### config.mk
export PLATFORM = ihp-sg13g2
export DESIGN_NAME = writeback_stage_flat
export DESIGN_NICKNAME = d
export VERILOG_FILES = /design/src/rtl/writeback_stage_if.sv /design/src/rtl/writeback_stage.sv /design/src/flat_wrapper.sv
export SDC_FILE = /design/constraint.sdc
export NUM_CORES = 1
export LEC_CHECK = 0
export BUFFER_PORTS_ARGS = -buffer_cell sg13g2_buf_2
export CORE_MARGIN = 35
export CORE_UTILIZATION = 44
export DETAILED_ROUTE_END_ITERATION = 7
export PLACE_DENSITY = 0.67
export SLEW_MARGIN = 10
export SYNTH_ARGS = -nofsm -noshare
export SYNTH_HDL_FRONTEND = slang
export SYNTH_SLANG_ARGS = --single-unit
### constraint.sdc
create_clock -name clk -period 2 [get_ports clk]
set_clock_uncertainty 0.1 [all_clocks]
set_input_delay 0.5 -clock clk [delete_from_list [all_inputs] [get_ports clk]]
set_output_delay 0.5 -clock clk [all_outputs]
set_load 0.01 [all_outputs]
### src/rtl/writeback_stage_if.sv
// Bundle, bypass and register-file signals of the writeback stage.
// Handshake: there is no valid/ready pair here. A slot is taken on a rising
// edge when its valid and wb_en are high and interlock is low. Upstream must
// hold interlock high whenever stall_req is high. The rf_* outputs are a
// one-way write strobe with no back-pressure.
interface writeback_stage_if #(
    parameter int FIFO_DEPTH = 4,
    parameter int REG_ADDR_W = 5
);
    localparam int CNT_W = $clog2(FIFO_DEPTH) + 1;

    // bundle from the memory stage
    logic                  interlock;
    logic                  u_valid;
    logic                  u_wb_en;
    logic                  u_is_load;
    logic [REG_ADDR_W-1:0] u_rd;
    logic [31:0]           u_alu_res;
    logic [31:0]           mem_douta;
    logic                  l_valid;
    logic                  l_wb_en;
    logic                  l_is_load;
    logic [REG_ADDR_W-1:0] l_rd;
    logic [31:0]           l_alu_res;
    logic [31:0]           mem_doutb;

    // bypass lookup into pending writes
    logic [REG_ADDR_W-1:0] byp_addr_a;
    logic [REG_ADDR_W-1:0] byp_addr_b;
    logic                  byp_hit_a;
    logic                  byp_hit_b;
    logic [31:0]           byp_data_a;
    logic [31:0]           byp_data_b;

    // register-file write port and flow control
    logic                  rf_we;
    logic [REG_ADDR_W-1:0] rf_waddr;
    logic [31:0]           rf_wdata;
    logic                  stall_req;
    logic [CNT_W-1:0]      pending_cnt;

    // upstream side: drives the bundle and lookups, observes results
    modport master (
        output interlock,
        output u_valid, u_wb_en, u_is_load, u_rd, u_alu_res, mem_douta,
        output l_valid, l_wb_en, l_is_load, l_rd, l_alu_res, mem_doutb,
        output byp_addr_a, byp_addr_b,
        input  byp_hit_a, byp_hit_b, byp_data_a, byp_data_b,
        input  rf_we, rf_waddr, rf_wdata, stall_req, pending_cnt
    );

    // writeback stage side
    modport slave (
        input  interlock,
        input  u_valid, u_wb_en, u_is_load, u_rd, u_alu_res, mem_douta,
        input  l_valid, l_wb_en, l_is_load, l_rd, l_alu_res, mem_doutb,
        input  byp_addr_a, byp_addr_b,
        output byp_hit_a, byp_hit_b, byp_data_a, byp_data_b,
        output rf_we, rf_waddr, rf_wdata, stall_req, pending_cnt
    );
endinterface

### src/rtl/writeback_stage.sv
// Writeback stage of the dual-issue core. Picks load or ALU data per slot,
// then serialises up to two register writes per bundle onto the single
// register-file write port. Writes that cannot go out this cycle wait in a
// small in-order FIFO, which is also searched for operand bypass.
module writeback_stage #(
    parameter int FIFO_DEPTH         = 4,
    parameter int REG_ADDR_W         = 5,
    parameter bit ZERO_REG_HARDWIRED = 1'b1
) (
    input logic               clk,
    input logic               rst,
    writeback_stage_if.slave  bus
);
    localparam int PTR_W = $clog2(FIFO_DEPTH);
    localparam int CNT_W = PTR_W + 1;

    // pending-write storage and bookkeeping
    logic [REG_ADDR_W-1:0] ent_addr [FIFO_DEPTH];
    logic [31:0]           ent_data [FIFO_DEPTH];
    logic [PTR_W-1:0]      head_ptr;
    logic [PTR_W-1:0]      tail_ptr;
    logic [CNT_W-1:0]      cnt;

    // registered write port
    logic                  rf_we_q;
    logic [REG_ADDR_W-1:0] rf_waddr_q;
    logic [31:0]           rf_wdata_q;

    // per-slot requests
    logic                  u_req_raw;
    logic                  u_req;
    logic                  l_req;
    logic [31:0]           u_data;
    logic [31:0]           l_data;

    // candidate routing for this cycle
    logic                  pop;
    logic                  out_v;
    logic [REG_ADDR_W-1:0] out_addr;
    logic [31:0]           out_data;
    logic                  push0_v;
    logic [REG_ADDR_W-1:0] push0_addr;
    logic [31:0]           push0_data;
    logic                  push1_v;
    logic [REG_ADDR_W-1:0] push1_addr;
    logic [31:0]           push1_data;
    logic [CNT_W-1:0]      n_push;

    // bypass results
    logic                  hit_a;
    logic                  hit_b;
    logic [31:0]           data_a;
    logic [31:0]           data_b;

    // Slot requests: interlock blocks acceptance; r0 writes vanish when hardwired.
    // If both slots target the same register the lower slot is younger, so the
    // upper write is dead and never needs to reach the register file.
    always_comb begin
        u_req_raw = bus.u_valid & bus.u_wb_en & ~bus.interlock &
                    ~(ZERO_REG_HARDWIRED & (bus.u_rd == '0));
        l_req     = bus.l_valid & bus.l_wb_en & ~bus.interlock &
                    ~(ZERO_REG_HARDWIRED & (bus.l_rd == '0));
        u_req     = u_req_raw & ~(l_req & (bus.u_rd == bus.l_rd));
        u_data    = bus.u_is_load ? bus.mem_douta : bus.u_alu_res;
        l_data    = bus.l_is_load ? bus.mem_doutb : bus.l_alu_res;
    end

    // Oldest candidate (FIFO head, then upper, then lower) goes to the write
    // port; whatever remains is pushed in program order.
    always_comb begin
        pop        = (cnt != '0);
        out_v      = 1'b0;
        out_addr   = '0;
        out_data   = '0;
        push0_v    = 1'b0;
        push0_addr = bus.l_rd;
        push0_data = l_data;
        push1_v    = 1'b0;
        push1_addr = bus.l_rd;
        push1_data = l_data;
        if (pop) begin
            out_v    = 1'b1;
            out_addr = ent_addr[head_ptr];
            out_data = ent_data[head_ptr];
            push0_v  = u_req | l_req;
            if (u_req) begin
                push0_addr = bus.u_rd;
                push0_data = u_data;
            end
            push1_v  = u_req & l_req;
        end else begin
            out_v    = u_req | l_req;
            if (u_req) begin
                out_addr = bus.u_rd;
                out_data = u_data;
            end else if (l_req) begin
                out_addr = bus.l_rd;
                out_data = l_data;
            end
            push0_v  = u_req & l_req;
        end
        n_push = CNT_W'(push0_v) + CNT_W'(push1_v);
    end

    // FIFO pointers and occupancy; wrap is modulo FIFO_DEPTH by pointer width.
    always_ff @(posedge clk or posedge rst) begin
        if (rst) begin
            head_ptr <= '0;
            tail_ptr <= '0;
            cnt      <= '0;
        end else begin
            if (pop) begin
                head_ptr <= head_ptr + PTR_W'(1);
            end
            if (push1_v) begin
                tail_ptr <= tail_ptr + PTR_W'(2);
            end else if (push0_v) begin
                tail_ptr <= tail_ptr + PTR_W'(1);
            end
            cnt <= cnt - CNT_W'(pop) + n_push;
        end
    end

    // FIFO payload; contents are only meaningful below cnt, so no reset needed.
    always_ff @(posedge clk) begin
        if (push0_v) begin
            ent_addr[tail_ptr] <= push0_addr;
            ent_data[tail_ptr] <= push0_data;
        end
        if (push1_v) begin
            ent_addr[tail_ptr + PTR_W'(1)] <= push1_addr;
            ent_data[tail_ptr + PTR_W'(1)] <= push1_data;
        end
    end

    // Register-file write port, one write per cycle.
    always_ff @(posedge clk or posedge rst) begin
        if (rst) begin
            rf_we_q    <= 1'b0;
            rf_waddr_q <= '0;
            rf_wdata_q <= '0;
        end else begin
            rf_we_q    <= out_v;
            rf_waddr_q <= out_addr;
            rf_wdata_q <= out_data;
        end
    end

    // Bypass search from oldest to youngest so the youngest match is kept.
    // The value currently on rf_* is left to the register file's write-through.
    always_comb begin
        hit_a  = 1'b0;
        hit_b  = 1'b0;
        data_a = '0;
        data_b = '0;
        for (int i = 0; i < FIFO_DEPTH; i++) begin
            if (CNT_W'(i) < cnt) begin
                if (ent_addr[head_ptr + PTR_W'(i)] == bus.byp_addr_a &&
                    !(ZERO_REG_HARDWIRED && bus.byp_addr_a == '0)) begin
                    hit_a  = 1'b1;
                    data_a = ent_data[head_ptr + PTR_W'(i)];
                end
                if (ent_addr[head_ptr + PTR_W'(i)] == bus.byp_addr_b &&
                    !(ZERO_REG_HARDWIRED && bus.byp_addr_b == '0)) begin
                    hit_b  = 1'b1;
                    data_b = ent_data[head_ptr + PTR_W'(i)];
                end
            end
        end
    end

    assign bus.rf_we       = rf_we_q;
    assign bus.rf_waddr    = rf_waddr_q;
    assign bus.rf_wdata    = rf_wdata_q;
    assign bus.pending_cnt = cnt;
    // Two pushes can arrive in one cycle, so warn one entry early.
    assign bus.stall_req   = (cnt >= CNT_W'(FIFO_DEPTH - 1));
    assign bus.byp_hit_a   = hit_a;
    assign bus.byp_hit_b   = hit_b;
    assign bus.byp_data_a  = data_a;
    assign bus.byp_data_b  = data_b;
endmodule

### src/flat_wrapper.sv
// flat-port wrapper written by rule: the top's interface ports become plain ports
module writeback_stage_flat 
#(
    parameter int FIFO_DEPTH         = 4,
    parameter int REG_ADDR_W         = 5,
    parameter bit ZERO_REG_HARDWIRED = 1'b1
)
  (clk, rst, bus_interlock, bus_u_valid, bus_u_wb_en, bus_u_is_load, bus_u_rd, bus_u_alu_res, bus_mem_douta, bus_l_valid, bus_l_wb_en, bus_l_is_load, bus_l_rd, bus_l_alu_res, bus_mem_doutb, bus_byp_addr_a, bus_byp_addr_b, bus_byp_hit_a, bus_byp_hit_b, bus_byp_data_a, bus_byp_data_b, bus_rf_we, bus_rf_waddr, bus_rf_wdata, bus_stall_req, bus_pending_cnt);
  writeback_stage_if #(.FIFO_DEPTH(FIFO_DEPTH), .REG_ADDR_W(REG_ADDR_W)) bus_i ();
  input logic clk;
  input logic rst;
  input wire logic [$bits(bus_i.interlock)-1:0] bus_interlock;
  input wire logic [$bits(bus_i.u_valid)-1:0] bus_u_valid;
  input wire logic [$bits(bus_i.u_wb_en)-1:0] bus_u_wb_en;
  input wire logic [$bits(bus_i.u_is_load)-1:0] bus_u_is_load;
  input wire logic [$bits(bus_i.u_rd)-1:0] bus_u_rd;
  input wire logic [$bits(bus_i.u_alu_res)-1:0] bus_u_alu_res;
  input wire logic [$bits(bus_i.mem_douta)-1:0] bus_mem_douta;
  input wire logic [$bits(bus_i.l_valid)-1:0] bus_l_valid;
  input wire logic [$bits(bus_i.l_wb_en)-1:0] bus_l_wb_en;
  input wire logic [$bits(bus_i.l_is_load)-1:0] bus_l_is_load;
  input wire logic [$bits(bus_i.l_rd)-1:0] bus_l_rd;
  input wire logic [$bits(bus_i.l_alu_res)-1:0] bus_l_alu_res;
  input wire logic [$bits(bus_i.mem_doutb)-1:0] bus_mem_doutb;
  input wire logic [$bits(bus_i.byp_addr_a)-1:0] bus_byp_addr_a;
  input wire logic [$bits(bus_i.byp_addr_b)-1:0] bus_byp_addr_b;
  output wire logic [$bits(bus_i.byp_hit_a)-1:0] bus_byp_hit_a;
  output wire logic [$bits(bus_i.byp_hit_b)-1:0] bus_byp_hit_b;
  output wire logic [$bits(bus_i.byp_data_a)-1:0] bus_byp_data_a;
  output wire logic [$bits(bus_i.byp_data_b)-1:0] bus_byp_data_b;
  output wire logic [$bits(bus_i.rf_we)-1:0] bus_rf_we;
  output wire logic [$bits(bus_i.rf_waddr)-1:0] bus_rf_waddr;
  output wire logic [$bits(bus_i.rf_wdata)-1:0] bus_rf_wdata;
  output wire logic [$bits(bus_i.stall_req)-1:0] bus_stall_req;
  output wire logic [$bits(bus_i.pending_cnt)-1:0] bus_pending_cnt;
  assign bus_i.interlock = bus_interlock;
  assign bus_i.u_valid = bus_u_valid;
  assign bus_i.u_wb_en = bus_u_wb_en;
  assign bus_i.u_is_load = bus_u_is_load;
  assign bus_i.u_rd = bus_u_rd;
  assign bus_i.u_alu_res = bus_u_alu_res;
  assign bus_i.mem_douta = bus_mem_douta;
  assign bus_i.l_valid = bus_l_valid;
  assign bus_i.l_wb_en = bus_l_wb_en;
  assign bus_i.l_is_load = bus_l_is_load;
  assign bus_i.l_rd = bus_l_rd;
  assign bus_i.l_alu_res = bus_l_alu_res;
  assign bus_i.mem_doutb = bus_mem_doutb;
  assign bus_i.byp_addr_a = bus_byp_addr_a;
  assign bus_i.byp_addr_b = bus_byp_addr_b;
  assign bus_byp_hit_a = bus_i.byp_hit_a;
  assign bus_byp_hit_b = bus_i.byp_hit_b;
  assign bus_byp_data_a = bus_i.byp_data_a;
  assign bus_byp_data_b = bus_i.byp_data_b;
  assign bus_rf_we = bus_i.rf_we;
  assign bus_rf_waddr = bus_i.rf_waddr;
  assign bus_rf_wdata = bus_i.rf_wdata;
  assign bus_stall_req = bus_i.stall_req;
  assign bus_pending_cnt = bus_i.pending_cnt;
  writeback_stage #(.FIFO_DEPTH(FIFO_DEPTH), .REG_ADDR_W(REG_ADDR_W), .ZERO_REG_HARDWIRED(ZERO_REG_HARDWIRED)) u_core (.clk(clk), .rst(rst), .bus(bus_i));
endmodule
==> impl_metrics.ini, run 1 <==
[critical_path]
path_cells = buf_8 -> buf_16 -> mux4_1 -> xnor2_1 -> nand4_1 -> a21oi_2 -> and2_2 -> buf_2 -> buf_2 -> a221oi_1 -> o21ai_1 -> buf_2
max_stage_delay_ns = 0.25
critPathMostFrequentCell = buf_2
critPathLaunchType = flip-flop
worstPathMaxFanout = 6
cp.required_ns = 1.40
critPathKind = reg -> out
worstPathArrival_ns = 2.25
critPathCaptureType = output port
crit_path_top_delay_cell = dfrbpq_2

[power_and_ir_drop]
vdd_drop_max_uv = 17200
power_leakage_nw = 1880
p_switching_w = 0.00827
p_seq_share_pct = 35.4
totalPowerFinal_w = 0.0244
power.switching_fraction_pct = 33.8
pwr-share-comb_pct = 49.5
power.density_nw_per_um2 = 640
clkPwrFrac_pct = 15.0
intPower_w = 0.0162

[sta]
drv_fanout = 1
slew_headroom_pct = 80.8
hold_viol = 0
setup_violations = 66
finalMaxSlewViolations = 0
min_period_ns = 2.85
worst_pin_slew_ns = 0.481
max_freq_mhz = 351
worst_slack_ns = -0.848
grt_setup_unrepaired = yes
hold_ws_ns = 0.235
period_share_pct = 142

[synth]
yosysTopAreaCell = dfrbpq_1
ys_seq_area_share_pct = 33.6
synthCells = 1890
syn_area_sq_um = 28200
synthFlopType = dfrbpq_1
synth.avg_cell_area_sq_um = 14.9
netlist.area_leader.share_pct = 33.6
synth_common_cells = o21ai_1, mux2_1, dfrbpq_1
ys_ff_latch = 193
ys_warn_count = 1
yosysUniqueCellTypes = 37
ys_top_cells_by_area = dfrbpq_1, mux2_1, o21ai_1
synth_most_common_cell = o21ai_1

[global_routing]
grt_pass1_vias = 16800
grt-ovfl-total = 0
antenna_found_initial = 0
grt_max_degree = 17
track_usage_pct = 10.8
grt_pass1_wl_um = 129000

[detailed_routing]
detail-route-antenna-nets = 0
viasPerCell = 6.48
drc = 0
detail_route.wl_per_cell_um = 33.2
vias = 17400
drt_pass1_iterations = 5
drt_iter0_markers = 1539
routed_wirelength_um = 89400

[finish]
antenna_cells = 0
seqCellArea_sq_um = 9460
fillCellCount = 3306
nets = 2850
multi_input_area_sq_um = 15900
syn_to_final_growth_pct = 35.4
fin_cells = 2692
layout-drive-gt1-share_pct = 24.1

[clock_tree]
clockBufferDepth = 3
clk_latency_ns = 0.39
clk_pin_slew_ns = 0.03
cts_buffers = 49
cts-hold-fix-buffers = 0
cts.sink_count = 193
htreeDepth = 5
cts_tree = built
clockRootBuffer = buf_8

[placement]
port_buffers = 264
dp_slack_ns = -0.614
routabilityCongestion = 0.563
place_hpwl_um = 71600
dp_cells = 2606

[status]
status = finished, violations left
violations = max-fanout violations, negative setup slack

[floorplan]
pin_count = 265
dieArea_sq_um = 104000
die-height_um = 323
start_util_pct = 44.7
die_width_um = 323
core_area_sq_um = 63100
num_rows = 66
nWellTaps = 0

[min_path]
hp-class = reg -> reg

[flow_run]
max_cap_violations = 0
-- stage by stage --
| step | utilization [%] | TNS [ns] | cell area (sq um) |
|---|---|---|---|
| finish | 60.5 | -49.80 | 38200 |
| global route | 60.5 | -58.70 | 38200 |
| CTS | 59.8 | -48.82 | 37700 |
| detailed placement | 55.9 | -63.55 | 35300 |
| global placement | 55.9 | -61.76 | 35300 |
| floorplan | - | -2.12 | 29700 |
-- cell type report --
| cell class | instances | share of cell area (%) |
|---|---|---|
| Multi-Input combinational cell | 1358 | 41.7 |
| Clock buffer | 49 | 3.94 |
| Clock inverter | 1 | 0.0143 |
| Inverter | 81 | 1.16 |
| Timing Repair Buffer | 862 | 25.6 |
| Tie cell | 148 | 2.81 |
| Sequential cell | 193 | 24.8 |
-- what timing repair did --
item                       CTS  global route
setup buffers               26            16
pin swaps                   42            40
resized for setup          114            50
hold endpoints to repair     0             0
setup endpoints to repair   66           206
gates cloned                 0             0
-- flip-flops by register name (all words and copies together) (netlist names) --
register                count
u_core.bus.rf_we            1
u_core.head_ptr             2
u_core.ent_addr            20
u_core.bus.rf_waddr         5
u_core.bus.pending_cnt      3
u_core.tail_ptr             2
u_core.bus.rf_wdata        32
u_core.ent_data           128
-- metal layers --
layer,track usage [%],vias up,routed length (um)
Metal5,0.0132,-,33
Metal2,27.0,8167,44800
Metal1,-,8370,-
Metal4,0.542,10,6090
Metal3,16.7,890,38500
-- power groups by stage --
stage,clock (W),sequential [W],combinational (W)
after floorplan,0,0.00826,0.00770
after global placement,0,0.00855,0.0109
after detailed placement,0,0.00865,0.0112
after CTS,0.00367,0.00862,0.0117
after global routing,0.00384,0.00879,0.0130
final,0.00367,0.00866,0.0121
-- cell usage in the layout (no fill, tap or decap), types with 40 or more instances in the layout --
cell type | Yosys | routed
buf_8 | 23 | 136
o21ai_1 | 320 | 320
nor3_2 | 2 | 40
a22oi_1 | 141 | 141
nand2_1 | 163 | 156
buf_1 | 101 | 342
nor3_1 | 79 | 41
tiehi | 1 | 148
nor2b_1 | 40 | 40
buf_4 | 47 | 41
buf_2 | 85 | 353
nor2_1 | 47 | 43
dfrbpq_1 | 193 | 190
a21oi_1 | 143 | 131
mux2_1 | 229 | 229
xnor2_1 | 40 | 40
inv_1 | 81 | 80
-- cell families after synthesis --
group / share of synthesized area [%]
AO/OA/AOI/OAI: 23.5
XOR/XNOR: 2.42
buffers and inverters: 11.4
flip-flops: 33.6
multiplexers: 17.5
other: 0.0258
AND/OR/NAND/NOR: 11.6
-- worst max-delay path: cells and delay by family (launching register included) --
kind,cells,cell delay (ns)
buffers and inverters,5,0.54
AO/OA/AOI/OAI,3,0.37
AND/OR/NAND/NOR,2,0.33
flip-flops,1,0.25
multiplexers,1,0.25
XOR/XNOR,1,0.14
-- final timing paths --
| kind | from | end | slack [ns] | cells past startpoint |
|---|---|---|---|---|
| max in group asynchronous | rst | u_core.bus.rf_wdata[22] | 1.00 | 3 |
| setup / recovery | u_core.head_ptr[0] | bus_byp_data_a[28] | -0.85 | 12 |
| setup reg to reg | u_core.bus.pending_cnt[1] | u_core.ent_data[1][30] | 0.11 | 13 |
| min in group asynchronous | rst | u_core.bus.rf_wdata[28] | 0.50 | 2 |
| hold reg to reg | u_core.ent_data[3][20] | u_core.ent_data[3][20] | 0.24 | 2 |
| hold / removal | u_core.ent_data[3][20] | u_core.ent_data[3][20] | 0.24 | 2 |
(Power assumes the default switching activity.)
==> run 2, diff against run 1 <==
PLACE_DENSITY = not set   (was 0.67)
clock period = 2.9 ns   (was 2 ns; I/O delays follow)
==> run 2 against run 1 <==
Compared with the run above:
- the flow still finishes with violations (max-fanout violations, negative setup slack)
- critical path depth up 1
- first-iteration DRC count decreased by 19%
- register-to-register slack better by 0.36 ns
- clock power shrank 32%
- count of clock-buffer cells in the layout did not move
- power down 35%
- cell area fell by 9.1%
- combinational power decreased by 39%
- sequential power down 31%
- critical path type unchanged
- largest cell class unchanged
==> impl_metrics.ini, run 2 (synthesized netlist as in run 1, its figures left out) <==
[sta]
finalMaxSlewViolations = 0
max_freq_mhz = 331
setup_tns_ns = -3.82
period_share_pct = 104
grt_setup_unrepaired = yes
drv_fanout = 1
slew_headroom_pct = 78.4
worst_pin_slew_ns = 0.542
min_period_ns = 3.03
worst_slack_ns = -0.125
hold_viol = 0
setup_violations = 64

[min_path]
hp-class = reg -> reg

[floorplan]
num_rows = 66
core_area_sq_um = 63100
start_util_pct = 44.7
dieArea_sq_um = 104000
nWellTaps = 0
die-height_um = 323
pin_count = 265
die_width_um = 323

[finish]
largest_reg_flops = 128
nets = 2596
final_cell_mix = buf_2, o21ai_1, mux2_1, dfrbpq_1, buf_1
syn_to_final_growth_pct = 23.1
mostFrequentLayoutCell = buf_2
layout-drive-gt1-share_pct = 21.9
final_util_pct = 55.0
max_flop_register = u_core.ent_data
antenna_cells = 0

[detailed_routing]
viasPerCell = 6.65
vias = 16200
wl_metal4_um = 5300
drc = 0
drt_pass1_iterations = 5
wl_metal2_um = 42500
top_layer = Metal5
routed_wirelength_um = 85300
dr_wl_metal3_um = 37500
detail_route.wl_per_cell_um = 35.0
detail-route-antenna-nets = 0
drt_iter0_markers = 1242

[critical_path]
worstPathArrival_ns = 2.20
critPathLaunchType = flip-flop
worstPathMaxFanout = 8
critPathKind = reg -> out
cp.required_ns = 2.08
critPathCaptureType = output port

[clock_tree]
cts.sink_count = 193
cts-hold-fix-buffers = 0
cts_buffers = 49
clk_latency_ns = 0.38
cts_tree = built
clockRootBuffer = buf_8
clk_pin_slew_ns = 0.03
clockBufferDepth = 3
htreeDepth = 5

[power_and_ir_drop]
power.density_nw_per_um2 = 455
totalPowerFinal_w = 0.0158
power_leakage_nw = 2020
vdd_drop_max_uv = 10600

[status]
violations = max-fanout violations, negative setup slack
status = finished, violations left

[global_routing]
antenna_found_initial = 1
grt_pass1_vias = 15600
grt_pass1_wl_um = 121000
grt-ovfl-total = 0
grt_max_degree = 17
track_usage_pct = 10.2

[flow_run]
max_cap_violations = 0

[placement]
place_hpwl_um = 68700
routabilityCongestion = 0.574
port_buffers = 264
[run 2: cell types whose count changed in the layout (fill, tap and decap cells not counted), sizes merged]
cell  delta
buf    -254
[run 2: critical path: stages (launching register included)]
cell and delay (ns):
dfrbpq_2 0.22, buf_8 0.11, mux4_1 0.26, buf_2 0.10, xor2_1 0.10, nor4_2 0.15
nand4_1 0.16, buf_4 0.13, o21ai_1 0.09, buf_2 0.15, buf_8 0.10, buf_16 0.08
o21ai_1 0.07, buf_2 0.10
[run 2: layout make-up]
class / instances / area [sq um]
fill: 3529 / 28400
multi-input combinational: 1358 / 15800
sequential: 193 / 9460
timing repair buffer: 608 / 6400
clock buffer: 49 / 1500
tie: 148 / 1070
inverter: 81 / 454
clock inverter: 1 / 5.44
[run 2: repair_timing]
action,4_1_cts,5_1_grt
setup endpoints to repair,66,66
pin swaps,57,54
resized for setup,119,65
setup buffers,34,7
[run 2: stage by stage]
step	setup slack, ns	area [sq um]	cells	hold slack (ns)
2_1_floorplan	0.245	29200	2037	0.205
5_1_grt	-0.250	34700	2438	0.252
3_3_place_gp	-0.0587	31700	2349	0.222
6_report	-0.125	34700	2438	0.236
3_5_place_dp	-0.0652	31700	2349	0.228
4_1_cts	-0.117	34200	2432	0.236
[run 2: routing by layer]
| layer | GRT usage (%) | vias up |
|---|---|---|
| Metal2 | 24.7 | 7619 |
| Metal3 | 16.3 | 727 |
| Metal4 | 0.656 | 14 |
| Metal1 | - | 7854 |
| Metal5 | 0 | - |
[run 2: power breakdown]
part	switching (W)	total, W	internal, W
combinational	0.00384	0.00734	0.00349
clock	0.000861	0.00250	0.00164
sequential	0.000632	0.00595	0.00532
[run 2: worst paths after layout]
check	start	end	slack (ns)	cells past startpoint
max in group asynchronous	rst	u_core.bus.rf_wdata[13]	1.57	4
setup reg to reg	u_core.bus.pending_cnt[1]	u_core.ent_data[0][4]	0.47	11
hold / removal	u_core.ent_data[3][20]	u_core.ent_data[3][20]	0.24	2
hold reg to reg	u_core.ent_data[3][20]	u_core.ent_data[3][20]	0.24	2
min in group asynchronous	rst	u_core.head_ptr[0]	0.69	2
setup / recovery	u_core.head_ptr[0]	bus_byp_data_b[9]	-0.13	13
==> run 3, diff against run 2 <==
REMOVE_ABC_BUFFERS = 1   (was not set)
==> run 3 against run 2 <==
Compared with the run above:
- the flow still finishes with violations (max-fanout violations, negative setup slack)
- sequential share of layout area decreased by 0.98 points
- critical path depth decreased by 1
- non-clock buffer count increased by 17
- fmax decreased by 2.8%
- final cell count increased by 0.70%
- largest cell class unchanged
- highest routed layer unchanged
==> impl_metrics.ini, run 3 (synthesized netlist as in run 1, its figures left out) <==
[status]
status = finished, violations left
violations = max-fanout violations, negative setup slack

[global_routing]
antenna_found_initial = 0
grt-ovfl-total = 0
grt_pass1_vias = 15700
metal3_usage_pct = 16.9
grt_most_used_layer = Metal2
metal2_usage_pct = 25.2
grt_max_degree = 17
track_usage_pct = 10.4
grt_util_metal4_pct = 0.448
grt_pass1_wl_um = 123000

[critical_path]
critPathLaunchType = flip-flop
worstPathArrival_ns = 2.29
critical-path-top-delay-family = simple AND/OR/NAND/NOR gates
max_stage_delay_ns = 0.28
critPathMostFrequentCell = buf_8
critPathKind = reg -> out
crit_path_top_delay_cell = dfrbpq_2
worstPathMaxFanout = 7
path_cells = buf_8 -> mux4_1 -> xnor2_1 -> nand4_1 -> nand3b_1 -> and2_2 -> buf_4 -> buf_8 -> buf_16 -> a221oi_1 -> o21ai_1 -> buf_2
critPathCaptureType = output port
path_buf_inv = 5
cp.required_ns = 2.08

[sta]
finalMaxSlewViolations = 0
worst_pin_slew_ns = 0.997
min_period_ns = 3.11
setup_violations = 65
period_share_pct = 107
setup_tns_ns = -8.51
slew_headroom_pct = 60.2
grt_setup_unrepaired = yes
worst_slack_ns = -0.213
max_freq_mhz = 321
drv_fanout = 1
hold_viol = 0

[detailed_routing]
drc = 0
drt_pass1_iterations = 5
routed_wirelength_um = 87500
detail_route.wl_per_cell_um = 35.6
vias = 16400
drt_iter0_markers = 1077
detail-route-antenna-nets = 0
viasPerCell = 6.66

[finish]
antenna_cells = 0
final_cell_mix = buf_2, o21ai_1, mux2_1, dfrbpq_1, nand2_1
layout-drive-gt1-share_pct = 25.0
design_area_sq_um = 36000
largest_reg_flops = 128
syn_to_final_growth_pct = 27.7
mostFrequentLayoutCell = buf_2
fillCellCount = 3415
fin_cells = 2455
nets = 2613
max_flop_register = u_core.ent_data

[power_and_ir_drop]
power.density_nw_per_um2 = 445
intPower_w = 0.0106
p_seq_share_pct = 37.2
power.switching_fraction_pct = 33.9
totalPowerFinal_w = 0.0160
power_leakage_nw = 1970
vdd_drop_max_uv = 11300
pwr-share-comb_pct = 47.1
clkPwrFrac_pct = 15.7
p_switching_w = 0.00542

[placement]
place_hpwl_um = 68900
place_area_sq_um = 32000
dp_cells = 2341
port_buffers = 264
routabilityCongestion = 0.571
dp_slack_ns = -0.177

[clock_tree]
clk_latency_ns = 0.38
htreeDepth = 5
clockRootBuffer = buf_8
cts_buffers = 49
clockBufferDepth = 3
clk_pin_slew_ns = 0.03
cts_tree = built
cts-hold-fix-buffers = 0
cts.sink_count = 193

[flow_run]
max_cap_violations = 0

[floorplan]
start_util_pct = 44.7
die-height_um = 323
die_width_um = 323
core_area_sq_um = 63100
dieArea_sq_um = 104000
pin_count = 265
nWellTaps = 0
num_rows = 66

[min_path]
hp-class = reg -> reg
[run 3: changes by cell type in the layout (fill, tap and decap cells not counted), sizes merged]
cell	previous run	this run
buf	657	674
[run 3: path summary, 6_finish.rpt]
path | slack [ns] | start | cells after the start | endpoint
worst max-delay path | -0.21 | u_core.head_ptr[1] | 12 | bus_byp_data_a[30]
worst min-delay path | 0.19 | u_core.tail_ptr[0] | 1 | u_core.tail_ptr[0]
worst max register to register | 0.54 | u_core.bus.pending_cnt[1] | 8 | u_core.ent_data[3][20]
worst min register to register | 0.19 | u_core.tail_ptr[0] | 1 | u_core.tail_ptr[0]
max in group asynchronous | 1.51 | rst | 4 | u_core.bus.rf_wdata[20]
min in group asynchronous | 0.68 | rst | 2 | u_core.bus.rf_wdata[5]
[run 3: metal layers]
layer,vias up,routed length [um]
Metal1,7885,-
Metal2,7696,42900
Metal3,756,39100
Metal4,20,5300
Metal5,-,181
[run 3: cell type report]
type / instances / area (sq um) / share of cell area [%]
multi-input cells: 1358 / 16000 / 44.5
inverters: 81 / 446 / 1.24
clock inverters: 1 / 5.44 / 0.0151
clock buffers: 49 / 1500 / 4.18
repair buffers: 625 / 7500 / 20.8
tie cells: 148 / 1070 / 2.98
flip-flops and latches: 193 / 9460 / 26.3
[run 3: what timing repair did]
action	4_1_cts	5_1_grt
endpoints found under the hold margin	0	0
gates resized for setup	157	94
endpoints found under the setup margin	66	66
pin swaps	67	71
setup buffers	36	29
[run 3: power by group through the flow]
stage,clock (W),sequential (W),combinational (W)
floorplan,0,0.00618,0.00558
global placement,0,0.00592,0.00659
detailed placement,0,0.00597,0.00673
CTS,0.00253,0.00594,0.00716
global route,0.00264,0.00604,0.00810
finish,0.00251,0.00596,0.00753
[run 3: through the flow]
step	util [%]	hold WS [ns]
4_1_cts	55.4	0.192
5_1_grt	57.0	0.201
3_5_place_dp	50.7	0.186
6_report	57.0	0.189
3_3_place_gp	50.7	0.179
2_1_floorplan	-	0.207
